`config.mk`:
```
export PLATFORM = asap7
export DESIGN_NAME = ibex_irq_arbiter
export DESIGN_NICKNAME = d
export VERILOG_FILES = /design/src/rtl/ibex_pkg.sv /design/src/rtl/ibex_irq_prio_enc.sv /design/src/rtl/ibex_irq_arbiter.sv
export SDC_FILE = /design/constraint.sdc
export NUM_CORES = 1
export LEC_CHECK = 0
export ABC_AREA = 0
export BUFFER_PORTS_ARGS = -buffer_cell BUFx2_ASAP7_75t_R
export CAP_MARGIN = 20
export CORE_MARGIN = 1.2
export CORE_UTILIZATION = 30
export CORNER = TC
export DETAILED_ROUTE_END_ITERATION = 7
export PLACE_DENSITY = 0.5
export SLEW_MARGIN = 20
export SYNTH_ARGS = -nofsm -noshare
export SYNTH_HDL_FRONTEND = slang
export SYNTH_HIERARCHICAL = 1
export SYNTH_MINIMUM_KEEP_SIZE = 0
export SYNTH_SLANG_ARGS = --single-unit
```
`constraint.sdc`:
```
# times in ps, capacitances in fF
create_clock -name clk_i -period 580 [get_ports clk_i]
set_input_delay 87 -clock clk_i [delete_from_list [all_inputs] [get_ports clk_i]]
set_output_delay 87 -clock clk_i [all_outputs]
set_load 0.5 [all_outputs]
```
`src/rtl/ibex_pkg.sv`:
```
// Shared constants and types for the interrupt arbiter: cause codes, FSM state
// encoding and the captured-selection record.
package ibex_pkg;

   localparam logic [5:0] EXC_CAUSE_IRQ_SOFTWARE_M = 6'h23;
   localparam logic [5:0] EXC_CAUSE_IRQ_TIMER_M    = 6'h27;
   localparam logic [5:0] EXC_CAUSE_IRQ_EXTERNAL_M = 6'h2B;
   localparam logic [5:0] EXC_CAUSE_IRQ_NM         = 6'h3F;

   typedef enum logic [1:0] {
      IRQ_ARB_IDLE = 2'd0,
      IRQ_ARB_REQ  = 2'd1,
      IRQ_ARB_HOLD = 2'd2
   } irq_arb_state_e;

   typedef struct packed {
      logic [5:0] cause;
      logic       is_nm;
   } irq_sel_t;

   // Fast interrupt causes sit in the 0x30..0x3E window, indexed by source id.
   function automatic logic [5:0] irq_fast_cause(input logic [3:0] id);
      return {2'b11, id};
   endfunction

endpackage

```
`src/rtl/ibex_irq_prio_enc.sv`:
```
// Combinational priority encoder: picks the highest-priority eligible interrupt
// and returns its cause code and NMI flag.
module ibex_irq_prio_enc
   import ibex_pkg::*;
(
   input  logic        nm,
   input  logic [14:0] fast,
   input  logic        external,
   input  logic        software,
   input  logic        timer,
   output logic        valid,
   output logic [5:0]  cause,
   output logic        is_nm
);

   // Evaluated lowest priority first so each later hit overrides the earlier ones.
   always_comb begin
      valid = 1'b0;
      cause = '0;
      is_nm = 1'b0;
      if (timer) begin
         valid = 1'b1;
         cause = EXC_CAUSE_IRQ_TIMER_M;
      end
      if (software) begin
         valid = 1'b1;
         cause = EXC_CAUSE_IRQ_SOFTWARE_M;
      end
      if (external) begin
         valid = 1'b1;
         cause = EXC_CAUSE_IRQ_EXTERNAL_M;
      end
      for (int i = 0; i < 15; i++) begin
         if (fast[i]) begin
            valid = 1'b1;
            cause = irq_fast_cause(4'(i));
         end
      end
      if (nm) begin
         valid = 1'b1;
         cause = EXC_CAUSE_IRQ_NM;
         is_nm = 1'b1;
      end
   end

endmodule

```
`src/rtl/ibex_irq_arbiter.sv`:
```
// Interrupt arbiter: registers sources, masks them, and hands one frozen request
// at a time to the controller. Define IBEX_IRQ_FAST_EDGE_EN for edge-triggered fast sources.
module ibex_irq_arbiter
   import ibex_pkg::*;
#(
   parameter int unsigned HOLDOFF_CYCLES = 2
) (
   input  logic        clk_i,
   input  logic        rst_i,
   input  logic        irq_software_i,
   input  logic        irq_timer_i,
   input  logic        irq_external_i,
   input  logic [14:0] irq_fast_i,
   input  logic        irq_nm_i,
   input  logic        mie_msie_i,
   input  logic        mie_mtie_i,
   input  logic        mie_meie_i,
   input  logic [14:0] mie_fast_i,
   input  logic        csr_mstatus_mie_i,
   input  logic        debug_mode_i,
   input  logic        irq_ack_i,
   input  logic        nmi_done_i,
   output logic        irq_req_o,
   output logic [5:0]  irq_cause_o,
   output logic        irq_is_nm_o,
   output logic        mip_msip_o,
   output logic        mip_mtip_o,
   output logic        mip_meip_o,
   output logic [14:0] mip_fast_o,
   output logic        nmi_active_o
);

   irq_arb_state_e state_q, state_d;
   irq_sel_t       sel_q, sel_d;
   logic [3:0]     cnt_q, cnt_d;

   logic        sw_q, tmr_q, ext_q, nm_q, nm_prev_q;
   logic [14:0] fast_q, fast_ip;
   logic        nm_pend_q, nmi_active_q;

   logic        gate, nm_elig, sw_elig, tmr_elig, ext_elig;
   logic [14:0] fast_elig;
   logic [15:0] fast_elig_ext;
   logic        captured_elig, ack_take, nm_ack, nm_edge;
   logic        enc_valid, enc_is_nm;
   logic [5:0]  enc_cause;

   assign nm_edge  = nm_q & ~nm_prev_q;
   assign ack_take = (state_q == IRQ_ARB_REQ) & irq_ack_i;
   assign nm_ack   = ack_take & sel_q.is_nm;

`ifdef IBEX_IRQ_FAST_EDGE_EN
   logic [14:0] fast_prev_q, fast_pend_q, fast_clr;

   // Only an acknowledged fast request retires its sticky pending bit.
   assign fast_clr = (ack_take && !sel_q.is_nm && sel_q.cause[5:4] == 2'b11) ?
                     (15'(1) << sel_q.cause[3:0]) : '0;
   assign fast_ip  = fast_pend_q;

   always_ff @(posedge clk_i) begin
      if (rst_i) begin
         fast_prev_q <= '0;
         fast_pend_q <= '0;
      end else begin
         fast_prev_q <= fast_q;
         fast_pend_q <= (fast_pend_q & ~fast_clr) | (fast_q & ~fast_prev_q);
      end
   end
`else
   assign fast_ip = fast_q;
`endif

   assign gate      = csr_mstatus_mie_i & ~debug_mode_i & (cnt_q == 4'd0);
   assign sw_elig   = sw_q & mie_msie_i & gate;
   assign tmr_elig  = tmr_q & mie_mtie_i & gate;
   assign ext_elig  = ext_q & mie_meie_i & gate;
   assign fast_elig = fast_ip & mie_fast_i & {15{gate}};
   assign nm_elig   = nm_pend_q & ~nmi_active_q & ~debug_mode_i;
   assign fast_elig_ext = {1'b0, fast_elig};

   ibex_irq_prio_enc u_prio_enc (
      .nm       (nm_elig),
      .fast     (fast_elig),
      .external (ext_elig),
      .software (sw_elig),
      .timer    (tmr_elig),
      .valid    (enc_valid),
      .cause    (enc_cause),
      .is_nm    (enc_is_nm)
   );

   // Re-check the source frozen in sel_q so a dropped or masked request is withdrawn.
   always_comb begin
      captured_elig = 1'b0;
      if (sel_q.is_nm) begin
         captured_elig = nm_elig;
      end else begin
         case (sel_q.cause)
            EXC_CAUSE_IRQ_EXTERNAL_M: captured_elig = ext_elig;
            EXC_CAUSE_IRQ_SOFTWARE_M: captured_elig = sw_elig;
            EXC_CAUSE_IRQ_TIMER_M:    captured_elig = tmr_elig;
            default:                  captured_elig = fast_elig_ext[sel_q.cause[3:0]];
         endcase
      end
   end

   always_comb begin
      state_d = state_q;
      sel_d   = sel_q;
      cnt_d   = cnt_q;
      case (state_q)
         IRQ_ARB_IDLE: begin
            if (enc_valid) begin
               sel_d   = '{cause: enc_cause, is_nm: enc_is_nm};
               state_d = IRQ_ARB_REQ;
            end
         end
         IRQ_ARB_REQ: begin
            if (irq_ack_i) begin
               cnt_d   = 4'(HOLDOFF_CYCLES);
               state_d = (HOLDOFF_CYCLES == 0) ? IRQ_ARB_IDLE : IRQ_ARB_HOLD;
            end else if (!captured_elig) begin
               state_d = IRQ_ARB_IDLE;
            end
         end
         IRQ_ARB_HOLD: begin
            // An NMI abandons the hold-off window entirely.
            if (nm_elig) begin
               sel_d   = '{cause: EXC_CAUSE_IRQ_NM, is_nm: 1'b1};
               cnt_d   = 4'd0;
               state_d = IRQ_ARB_REQ;
            end else if (cnt_q <= 4'd1) begin
               cnt_d   = 4'd0;
               state_d = IRQ_ARB_IDLE;
            end else begin
               cnt_d = cnt_q - 4'd1;
            end
         end
         default: begin
            cnt_d   = 4'd0;
            state_d = IRQ_ARB_IDLE;
         end
      endcase
   end

   always_ff @(posedge clk_i) begin
      if (rst_i) begin
         state_q      <= IRQ_ARB_IDLE;
         sel_q        <= '0;
         cnt_q        <= '0;
         sw_q         <= 1'b0;
         tmr_q        <= 1'b0;
         ext_q        <= 1'b0;
         fast_q       <= '0;
         nm_q         <= 1'b0;
         nm_prev_q    <= 1'b0;
         nm_pend_q    <= 1'b0;
         nmi_active_q <= 1'b0;
      end else begin
         state_q      <= state_d;
         sel_q        <= sel_d;
         cnt_q        <= cnt_d;
         sw_q         <= irq_software_i;
         tmr_q        <= irq_timer_i;
         ext_q        <= irq_external_i;
         fast_q       <= irq_fast_i;
         nm_q         <= irq_nm_i;
         nm_prev_q    <= nm_q;
         nm_pend_q    <= (nm_pend_q & ~nm_ack) | nm_edge;
         nmi_active_q <= nm_ack ? 1'b1 : (nmi_active_q & ~nmi_done_i);
      end
   end

   assign irq_req_o    = (state_q == IRQ_ARB_REQ);
   assign irq_cause_o  = sel_q.cause;
   assign irq_is_nm_o  = sel_q.is_nm;
   assign mip_msip_o   = sw_q;
   assign mip_mtip_o   = tmr_q;
   assign mip_meip_o   = ext_q;
   assign mip_fast_o   = fast_ip;
   assign nmi_active_o = nmi_active_q;

endmodule
```
==> results of run 1 <==
## cell type report
class / instances / area, um2
Fill cell: 531 / 56.5
Tap cell: 70 / 2.04
Clock inverter: 2 / 0.175
Clock buffer: 6 / 0.569
Multi-Input combinational cell: 153 / 15.2
Inverter: 61 / 2.67
Timing Repair Buffer: 69 / 5.03
Sequential cell: 35 / 10.2
## worst reg2reg max path, stage by stage, from the launching register on
cell and delay (ps):
DFFHQNx1 73, AND3x1 32, AND4x1 75, AND3x1 59, OR4x1 44, OR3x1 37, OR3x1 39, AND2x2 25
AO21x1 23, NAND2x1 24, AO221x1 35, INVx1 9
## metal layers
layer / global-route usage / part of all wire / vias up
M7: 0 / 0 / -
M6: 0 / 0 / 0
M5: 0.0260 / 0.063 / 0
M4: 0.0335 / 0.11 / 39
M3: 0.0968 / 0.42 / 120
M2: 0.117 / 0.41 / 1226
M1: - / - / 1001
## power breakdown
| group | total [mW] | leakage, nW | internal (mW) | switching [mW] |
|---|---|---|---|---|
| sequential | 0.0887 | 7.91 | 0.0799 | 0.00879 |
| clock | 0.0456 | 0.853 | 0.0178 | 0.0278 |
| combinational | 0.0540 | 23.1 | 0.0289 | 0.0251 |
| total | 0.188 | 31.8 | 0.127 | 0.0617 |
## cell usage after synthesis
cell	count
AND3x1	30
OA211x2	6
AO32x1	6
DFFHQNx1	35
INVx1	61
OR3x1	15
BUFx2	8
AOI21x1	3
AO221x1	10
BUFx3	1
AND2x2	23
OR2x2	8
OA21x2	5
NOR3x1	1
NOR2x1	13
NAND2x1	3
AO21x1	11
XNOR2x2	1
AND3x4	1
BUFx6f	2
AOI22x1	2
AND4x1	2
AND5x1	4
OR4x1	8
OAI22x1	1
## sequential cells by signal (all words and copies together), names as in the netlist
name / cells
nm_q: 1
mip_meip_o: 1
cnt_q: 4
mip_fast_o: 15
nm_pend_q: 1
mip_mtip_o: 1
nmi_active_o: 1
irq_is_nm_o: 1
mip_msip_o: 1
state_q: 2
nm_prev_q: 1
irq_cause_o: 6
## cell families (layout without fill, tap and decap cells)
family / count (synthesis) / in the layout / synth area share
and+or+nand+nor: 108 / 108 / 0.341
AOI/OAI and AO/OA: 44 / 44 / 0.176
DFF: 35 / 35 / 0.352
buffers and inverters: 72 / 138 / 0.125
xor gates and xnor gates: 1 / 1 / 0.00553
## worst paths after layout
| path | endpoint | slack (ps) | cells after the start |
|---|---|---|---|
| max | irq_cause_o[0] | 104 | 11 |
| min | mip_fast_o[3] | 42 | 2 |
| max reg2reg | irq_cause_o[0] | 104 | 11 |
| min reg2reg | nm_prev_q | 51 | 1 |
## stage by stage
step                hold slack, ps   util  instances
detailed placement            52.2  0.380        388
global route                  37.8  0.388        396
global placement              52.1  0.380        388
finish                        42.1  0.388        396
floorplan                     49.1      -        260
CTS                           41.5  0.388        396
==> run_results.csv, run 1 <==
group,metric,value,unit
place,io_buffer_count,69,
clocking,root_buffer,"BUFx2",
synth,yosys.cell_types.count,25,
clocking,clkTransAtPathRegs,40,ps
setup_path,timing_worst_setup_path_type,"flip-flop to flip-flop",
power,vdd_drop_max,1.14,mV
clocking,cts_tree,"built",
route,viasPerCell,6.03,
route,drt_first_pass_iters,3,
power,p_leak,31.8,nW
timing,slew_viol_final,0,
layout,layout_commonest_cell,"BUFx2",
clocking,clock_sinks,35,
grt,gr-usage-all-layers,0.0553,
floorplan,die_w,12.2,um
timing,grt_setup_unrepaired,"false",
route,wl_m4,72,um
clocking,htree_levels,2,
setup_path,cp_num_buf_inv,1,
clocking,postCtsSetupBuffers,0,
route,drc,0,
setup_path,path_cells,"AND3x1 > AND4x1 > AND3x1 > OR4x1 > OR3x1 > OR3x1 > AND2x2 > AO21x1 > NAND2x1 > AO221x1 > INVx1",
place,finalWeightedCongestion,0.534,
route,drtIter0Drc,56,
floorplan,pin_count,70,
route,vias,2386,
grt,grt_pass1_vias,2375,
timing,timing.final.crit_share,0.821,
timing,max_slew_margin,0.427,
timing,skew,6.59,ps
hold_path,hold_path.class,"input pin to flip-flop",
synth,synth.top_cell.area_share,0.352,
timing,setup_ws,104,ps
synth,synth_cells,260,
setup_path,cp_top_family,"simple AND/OR/NAND/NOR gates",
synth,syn_nets,303,
layout,area_growth,23.6,%
clocking,cts_resized,0,
power,powerDensity,5250,nW/um2
grt,grt_max_degree,29,
layout,drive_above_1_share,0.371,
synth,syn_area_per_cell,0.112,um2
floorplan,die_h,12.2,um
synth,ys_seq_area_frac,0.352,
setup_path,critPathLaunchType,"flip-flop",
grt,grt_pass1_wl,1070,um
synth,synth_seq_cells,35,
layout,final_cell_mix,"74 x BUFx2, 61 x INVx1, 35 x DFFHQNx1",
timing,tightestPinTransition,183,ps
timing,max_freq,2100,MHz
clocking,clk_path_buf_depth,2,
clocking,hold_buffers,0,
grt,overflow,0,
place,postPlaceCellArea,35.1,um2
synth,synthesis.area,29.0,um2
floorplan,num_rows,35,
setup_path,reg2reg_from,"cnt_q[2]",
layout,fin_area,35.9,um2
floorplan,dieArea,150,um2
synth,synth_area_leader_cell,"DFFHQNx1",
run,cap_viol_max_count,0,
clocking,cts_buffers,5,
place,dp_slack,102,ps
timing,min_period,476,ps
setup_path,crit_path_end_kind,"flip-flop",
floorplan,coreArea,92.4,um2
route,ant_nets,0,
route,wl_per_cell,1.69,um
layout,n_antenna_cell,0,
synth,yosysWarnings,33,
clocking,clkLatencyLatePin,56,ps
setup_path,cp_slowest_cell,"AND4x1",
setup_path,crit_arrival,529,ps
setup_path,required,633,ps
floorplan,initial_core_util,0.314,
timing,hold_viol,0,
setup_path,crit_start,"cnt_q[2]",
route,finalWirelength,671,um
timing,tns,0,ps
power,power.total,0.188,mW
layout,fin_nets,368,
timing,setup_violations,0,
hold_path,min_from,"irq_fast_i[3]",
place,dpl.hpwl,555,um
route,wl_m2,272,um
run_status,outcome,"completed",
route,wl_m3,284,um
setup_path,cp_slowest_stage_delay,75,ps
synth,synth.area.top_cells,"DFFHQNx1 35%, INVx1 9.2%, AND3x1 9.0%, AND2x2 6.9%, AO221x1 5.0%",
setup_path,cp_max_fo,28,
(Power assumes the default switching activity.)
==> run 2, diff against run 1 <==
--- a/config.mk
+++ b/config.mk
@@ -5,14 +5,14 @@
 export SDC_FILE = /design/constraint.sdc
 export NUM_CORES = 1
 export LEC_CHECK = 0
-export ABC_AREA = 0
+export ABC_AREA = 1
 export BUFFER_PORTS_ARGS = -buffer_cell BUFx2_ASAP7_75t_R
 export CAP_MARGIN = 20
 export CORE_MARGIN = 1.2
 export CORE_UTILIZATION = 30
 export CORNER = TC
 export DETAILED_ROUTE_END_ITERATION = 7
-export PLACE_DENSITY = 0.5
+export PLACE_DENSITY = 0.49
 export SLEW_MARGIN = 20
 export SYNTH_ARGS = -nofsm -noshare
 export SYNTH_HDL_FRONTEND = slang
==> constraint.sdc (replaced) <==
# times in ps, capacitances in fF
create_clock -name clk_i -period 474 [get_ports clk_i]
set_input_delay 71.1 -clock clk_i [delete_from_list [all_inputs] [get_ports clk_i]]
set_output_delay 71.1 -clock clk_i [all_outputs]
set_load 0.5 [all_outputs]
==> run 2 against run 1 <==
Cell count grew 13%. Worst hold slack lost 9.2 ps. Count of clock-buffer cells in the layout grew 2. Core utilization shrank 1.3 points. First-iteration DRC count shrank 64%. Global-route usage shrank 0.23 points. Maximum frequency grew 5.4%. Register-to-register slack lost 82 ps. Cell area grew 12%. Critical path depth grew 4. Setup slack lost 82 ps. Via count grew 2.3%.
==> run_results.csv, run 2 <==
group,metric,value,unit
run_status,outcome,"completed",
setup_path,timing_worst_setup_path_type,"flip-flop to flip-flop",
clocking,clk_path_buf_depth,2,
layout,layout_commonest_cell,"INVx1",
layout,utilization,0.375,
setup_path,regToRegSetupSlack,22,ps
setup_path,path_cells,"NAND2x2 > NOR2x2 > BUFx3 > NAND3x1 > INVx1 > NOR2x2 > AND2x2 > AND3x2 > NAND2x2 > OR4x1 > OR3x1 > AND2x4 > AND3x1 > INVx1 > OA211x2",
hold_path,hold_path.class,"input pin to flip-flop",
power,p_leak,35.6,nW
timing,slew_viol_final,0,
setup_path,crit_cells,15,
route,vias,2441,
power,vdd_drop_max,2.39,mV
power,intPower,0.179,mW
layout,fin_area,40.3,um2
setup_path,crit_arrival,493,ps
route,wl_m3,308,um
timing,tightestPinTransition,187,ps
timing,tns,0,ps
clocking,root_buffer,"BUFx2",
grt,grt_max_degree,31,
place,dp_cells,440,
synth,ys_seq_area_frac,0.305,
synth,synthesis.area,33.5,um2
clocking,clkTransAtPathRegs,34,ps
setup_path,crit_end,"irq_is_nm_o",
timing,setup_ws,22.0,ps
route,drt_first_pass_iters,2,
clocking,clock_sinks,35,
clocking,htree_levels,2,
layout,n_antenna_cell,0,
setup_path,cp_slowest_cell,"DFFHQNx1",
place,dp_slack,20.9,ps
timing,skew,4.39,ps
synth,synth.top_cell.area_share,0.305,
clocking,cts_tree,"built",
hold_path,min_from,"irq_fast_i[13]",
layout,drive_above_1_share,0.401,
synth,synthFlopType,"DFFHQNx1",
floorplan,coreArea,107,um2
layout,final_cells,448,
floorplan,die_w,13.0,um
synth,syn_nets,347,
place,postPlaceCellArea,39.6,um2
power,power.total,0.283,mW
grt,grt_pass1_vias,2424,
layout,area_growth,20.4,%
setup_path,crit_path_end_kind,"flip-flop",
grt,overflow,0,
power,pwr-share-comb,0.411,
clocking,postCtsSetupBuffers,0,
clocking,hold_buffers,0,
run,cap_viol_max_count,0,
power,powerDensity,7030,nW/um2
power,p_clk_frac,0.189,
route,viasPerCell,5.45,
power,p_seq_frac,0.400,
setup_path,cp_num_buf_inv,3,
synth,yosysWarnings,33,
route,wl_m4,58,um
setup_path,r2r-end,"irq_is_nm_o",
clocking,cts_resized,0,
route,finalWirelength,718,um
setup_path,critPathLaunchType,"flip-flop",
synth,synth_seq_cells,35,
power,swShare,0.366,
setup_path,cp_top_family,"simple AND/OR/NAND/NOR gates",
grt,gr-usage-all-layers,0.0530,
timing,grt_setup_unrepaired,"false",
setup_path,cp_max_fo,15,
place,io_buffer_count,69,
setup_path,crit_start,"cnt_q[0]",
synth,synthTopCellsByCount,"80 x INVx1, 35 x DFFHQNx1, 34 x AND2x2",
setup_path,cp_slowest_stage_delay,69,ps
power,p_sw,0.104,mW
place,finalWeightedCongestion,0.548,
synth,synth_area_leader_cell,"DFFHQNx1",
synth,synthArstFlopShare,0,
synth,synth.area.top_cells,"DFFHQNx1 30%, INVx1 10%, AND2x2 8.9%, AOI21x1 4.9%, NAND2x1 4.7%",
timing,whs,32.9,ps
timing,max_slew_margin,0.415,
synth,yosys.cell_types.count,31,
floorplan,initial_core_util,0.312,
synth,synth_most_common_cell,"INVx1",
setup_path,rr_worst_depth,15,
timing,timing.final.crit_share,0.954,
setup_path,reg2reg_from,"cnt_q[0]",
clocking,clkLatencyLatePin,52,ps
setup_path,required,515,ps
clocking,cts_buffers,5,
route,wl_per_cell,1.60,um
timing,hold_viol,0,
floorplan,die_h,13.0,um
route,drtIter0Drc,20,
floorplan,num_rows,38,
floorplan,dieArea,168,um2
route,drc,0,
grt,grt_pass1_wl,1130,um
layout,fin_nets,414,
route,ant_nets,0,
floorplan,pin_count,70,
layout,final_cell_mix,"80 x INVx1, 76 x BUFx2, 35 x DFFHQNx1",
synth,syn_area_per_cell,0.110,um2
synth,synth_cells,304,
timing,setup_violations,0,
place,dpl.hpwl,609,um
timing,min_period,452,ps
timing,max_freq,2210,MHz
layout,largest_reg_flops,15,
route,wl_m2,312,um
==> run 2: cell count changes after synthesis, moves of 10 or more <==
cell	change
AND2x2	+11
AOI21x1	+11
INVx1	+19
AND3x1	-16
OAI21x1	+13
NAND2x1	+15
AO221x1	-10
==> run 2: worst min path at each step <==
stage	end	slack, ps	cells past startpoint
finish	mip_fast_o[13]	33	2
detailed placement	nm_prev_q	52	1
CTS	mip_fast_o[0]	30	2
global placement	nm_prev_q	52	1
floorplan	nm_prev_q	50	1
global route	mip_fast_o[2]	28	2
==> run 2: layout make-up <==
type                            count  area (um2)
Timing Repair Buffer               72        5.41
Fill cell                         599        67.2
Inverter                           85        3.79
Multi-Input combinational cell    172        18.0
Tap cell                           76        2.22
Sequential cell                    35        10.2
Clock buffer                        8       0.714
==> run 2: routing by layer <==
metal  vias to the layer above  part of all wire  global-route usage
M7                           -                 0                   0
M6                           0                 0                   0
M5                           0             0.053              0.0184
M4                          39             0.081              0.0238
M3                         104              0.43              0.0963
M2                        1241              0.43               0.122
M1                        1057                 -                   -
==> run 2: logic make-up after synthesis <==
group | synth area share
AND/OR/NAND/NOR | 0.358
buffers and inverters | 0.158
AO/OA/AOI/OAI | 0.179
flip-flops | 0.305
==> run 2: power by group through the flow <==
stage,clock [mW],combinational [mW],sequential (mW)
floorplan,0,0.105,0.113
global placement,0,0.118,0.117
detailed placement,0,0.118,0.117
CTS,0.0554,0.118,0.113
global route,0.0574,0.124,0.114
finish,0.0536,0.116,0.113
==> run 3, diff against run 2 <==
==> constraint.sdc (replaced) <==
# times in ps, capacitances in fF
create_clock -name clk_i -period 516 [get_ports clk_i]
set_input_delay 77.4 -clock clk_i [delete_from_list [all_inputs] [get_ports clk_i]]
set_output_delay 77.4 -clock clk_i [all_outputs]
set_load 0.5 [all_outputs]
==> run 3 against run 2 <==
Non-clock buffer count grew 1. Clock skew shrank 0.13 ps. Global-route usage grew 0.057 points. Sequential share of layout area shrank 0.17 points. Die area is the same. Worst hold slack gained 1.3 ps. Wire length shrank 0.84%. Setup slack gained 39 ps. First-iteration DRC count grew 40%. Count of clock-buffer cells in the layout shrank 1. Sequential power shrank 8%. Highest routed layer unchanged.
==> run_results.csv, run 3 (synthesized netlist as in run 2, its figures left out) <==
group,metric,value,unit
timing,tns,0,ps
power,powerDensity,6770,nW/um2
route,wl_m3,290,um
setup_path,required,559,ps
clocking,cts_tree,"built",
layout,seq_area,10.2,um2
timing,grt_setup_unrepaired,"false",
timing,whs,34.2,ps
setup_path,cp_slowest_cell,"DFFHQNx1",
layout,final_cells,449,
grt,grt_max_degree,31,
timing,hold_viol,0,
route,wl_m4,62,um
run,cap_viol_max_count,0,
layout,final_cell_mix,"80 x INVx1, 74 x BUFx2, 35 x DFFHQNx1",
setup_path,crit_arrival,498,ps
hold_path,hold_path.class,"input pin to flip-flop",
setup_path,path_cells,"NAND2x2 > NOR2x2 > NAND2x1 > INVx1 > NAND2x1 > INVx1 > INVx1 > AND4x1 > AND2x4 > NAND2x2 > OR4x1 > OR3x1 > AND2x4 > AND3x1 > INVx1 > OA211x2",
route,vias,2413,
timing,skew,4.26,ps
place,finalWeightedCongestion,0.560,
floorplan,dieArea,168,um2
floorplan,initial_core_util,0.312,
route,wl_per_cell,1.59,um
clocking,clkTransAtPathRegs,39,ps
route,finalWirelength,712,um
floorplan,num_rows,38,
grt,overflow,0,
timing,timing.final.crit_share,0.883,
layout,multiInputGateArea,18.0,um2
timing,setup_violations,0,
layout,drive_above_1_share,0.402,
route,wl_m2,312,um
setup_path,critPathLaunchType,"flip-flop",
route,drc,0,
setup_path,crit_path_end_kind,"flip-flop",
layout,utilization,0.378,
route,viasPerCell,5.37,
route,ant_nets,0,
route,drt_first_pass_iters,2,
timing,max_freq,2200,MHz
layout,fin_nets,415,
power,vdd_drop_max,2.13,mV
setup_path,cp_slowest_stage_delay,71,ps
floorplan,die_h,13.0,um
setup_path,timing_worst_setup_path_type,"flip-flop to flip-flop",
grt,gr-usage-all-layers,0.0536,
place,dpl.hpwl,608,um
timing,min_period,455,ps
layout,n_antenna_cell,0,
layout,area_growth,21.2,%
setup_path,regToRegSetupSlack,61,ps
clocking,postCtsSetupBuffers,0,
power,power.total,0.275,mW
layout,largest_reg_flops,15,
clocking,hold_buffers,0,
clocking,root_buffer,"BUFx2",
clocking,cts_buffers,5,
power,p_leak,36.0,nW
layout,nFillCells,579,
timing,tightestPinTransition,192,ps
clocking,clk_path_buf_depth,2,
run_status,outcome,"completed",
clocking,clkLatencyLatePin,55,ps
grt,grt_pass1_vias,2414,
grt,grt_pass1_wl,1130,um
setup_path,critPathMostFrequentCell,"INVx1",
floorplan,coreArea,107,um2
place,io_buffer_count,69,
place,dp_cells,441,
route,drtIter0Drc,28,
timing,slew_viol_final,0,
timing,max_slew_margin,0.399,
floorplan,pin_count,70,
clocking,cts_resized,0,
clocking,htree_levels,2,
floorplan,die_w,13.0,um
setup_path,cp_max_fo,15,
layout,layout_commonest_cell,"INVx1",
clocking,clock_sinks,35,
[run 3: changes by cell type in the layout (fill, tap and decap cells not counted)]
| cell | previous run | this run |
|---|---|---|
| BUFx2 | 76 | 74 |
| BUFx24 | 0 | 1 |
| BUFx10 | 1 | 0 |
| INVx5 | 0 | 1 |
| BUFx6f | 2 | 0 |
| BUFx3 | 1 | 4 |
| BUFx4f | 0 | 1 |
[run 3: metrics by stage]
stage               setup WS, ps  instance area, um2
floorplan                   84.5                33.5
global placement            48.9                39.6
detailed placement          47.9                39.6
CTS                         60.7                40.6
global route                43.5                40.6
finish                      60.6                40.6
[run 3: power breakdown]
part           total, mW  leakage, nW  switching [mW]  internal [mW]
clock network     0.0643         1.32          0.0305         0.0338
registers          0.104         7.91         0.00961         0.0940
logic              0.107         26.7          0.0581         0.0489
total              0.275         36.0          0.0982          0.177
[run 3: critical path: cells and delay by family, from the launching register on]
kind	cells	cell delay [ps]
AO/OA/AOI/OAI	1	26
flip-flops	1	71
AND/OR/NAND/NOR	11	286
buffers and inverters	4	57
[run 3: area by class of cell]
class / count / share of cell area
multi-input combinational: 172 / 0.443
sequential: 35 / 0.251
timing repair buffer: 73 / 0.132
inverter: 85 / 0.0934
tap: 76 / 0.0546
clock buffer: 7 / 0.0226
clock inverter: 1 / 0.00251
[run 3: worst paths after layout]
path | endpoint | cells after the start | start
max | irq_is_nm_o | 16 | cnt_q[0]
min | mip_msip_o | 2 | irq_software_i
max reg2reg | irq_is_nm_o | 16 | cnt_q[0]
min reg2reg | nm_prev_q | 1 | nm_q
[run 3: metal layers]
metal | track usage | part of all wire | up-vias
M6 | 0 | 0 | 0
M4 | 0.0260 | 0.087 | 43
M1 | - | - | 1059
M5 | 0.0245 | 0.066 | 0
M2 | 0.126 | 0.44 | 1198
M7 | 0 | 0 | -
M3 | 0.0896 | 0.41 | 113
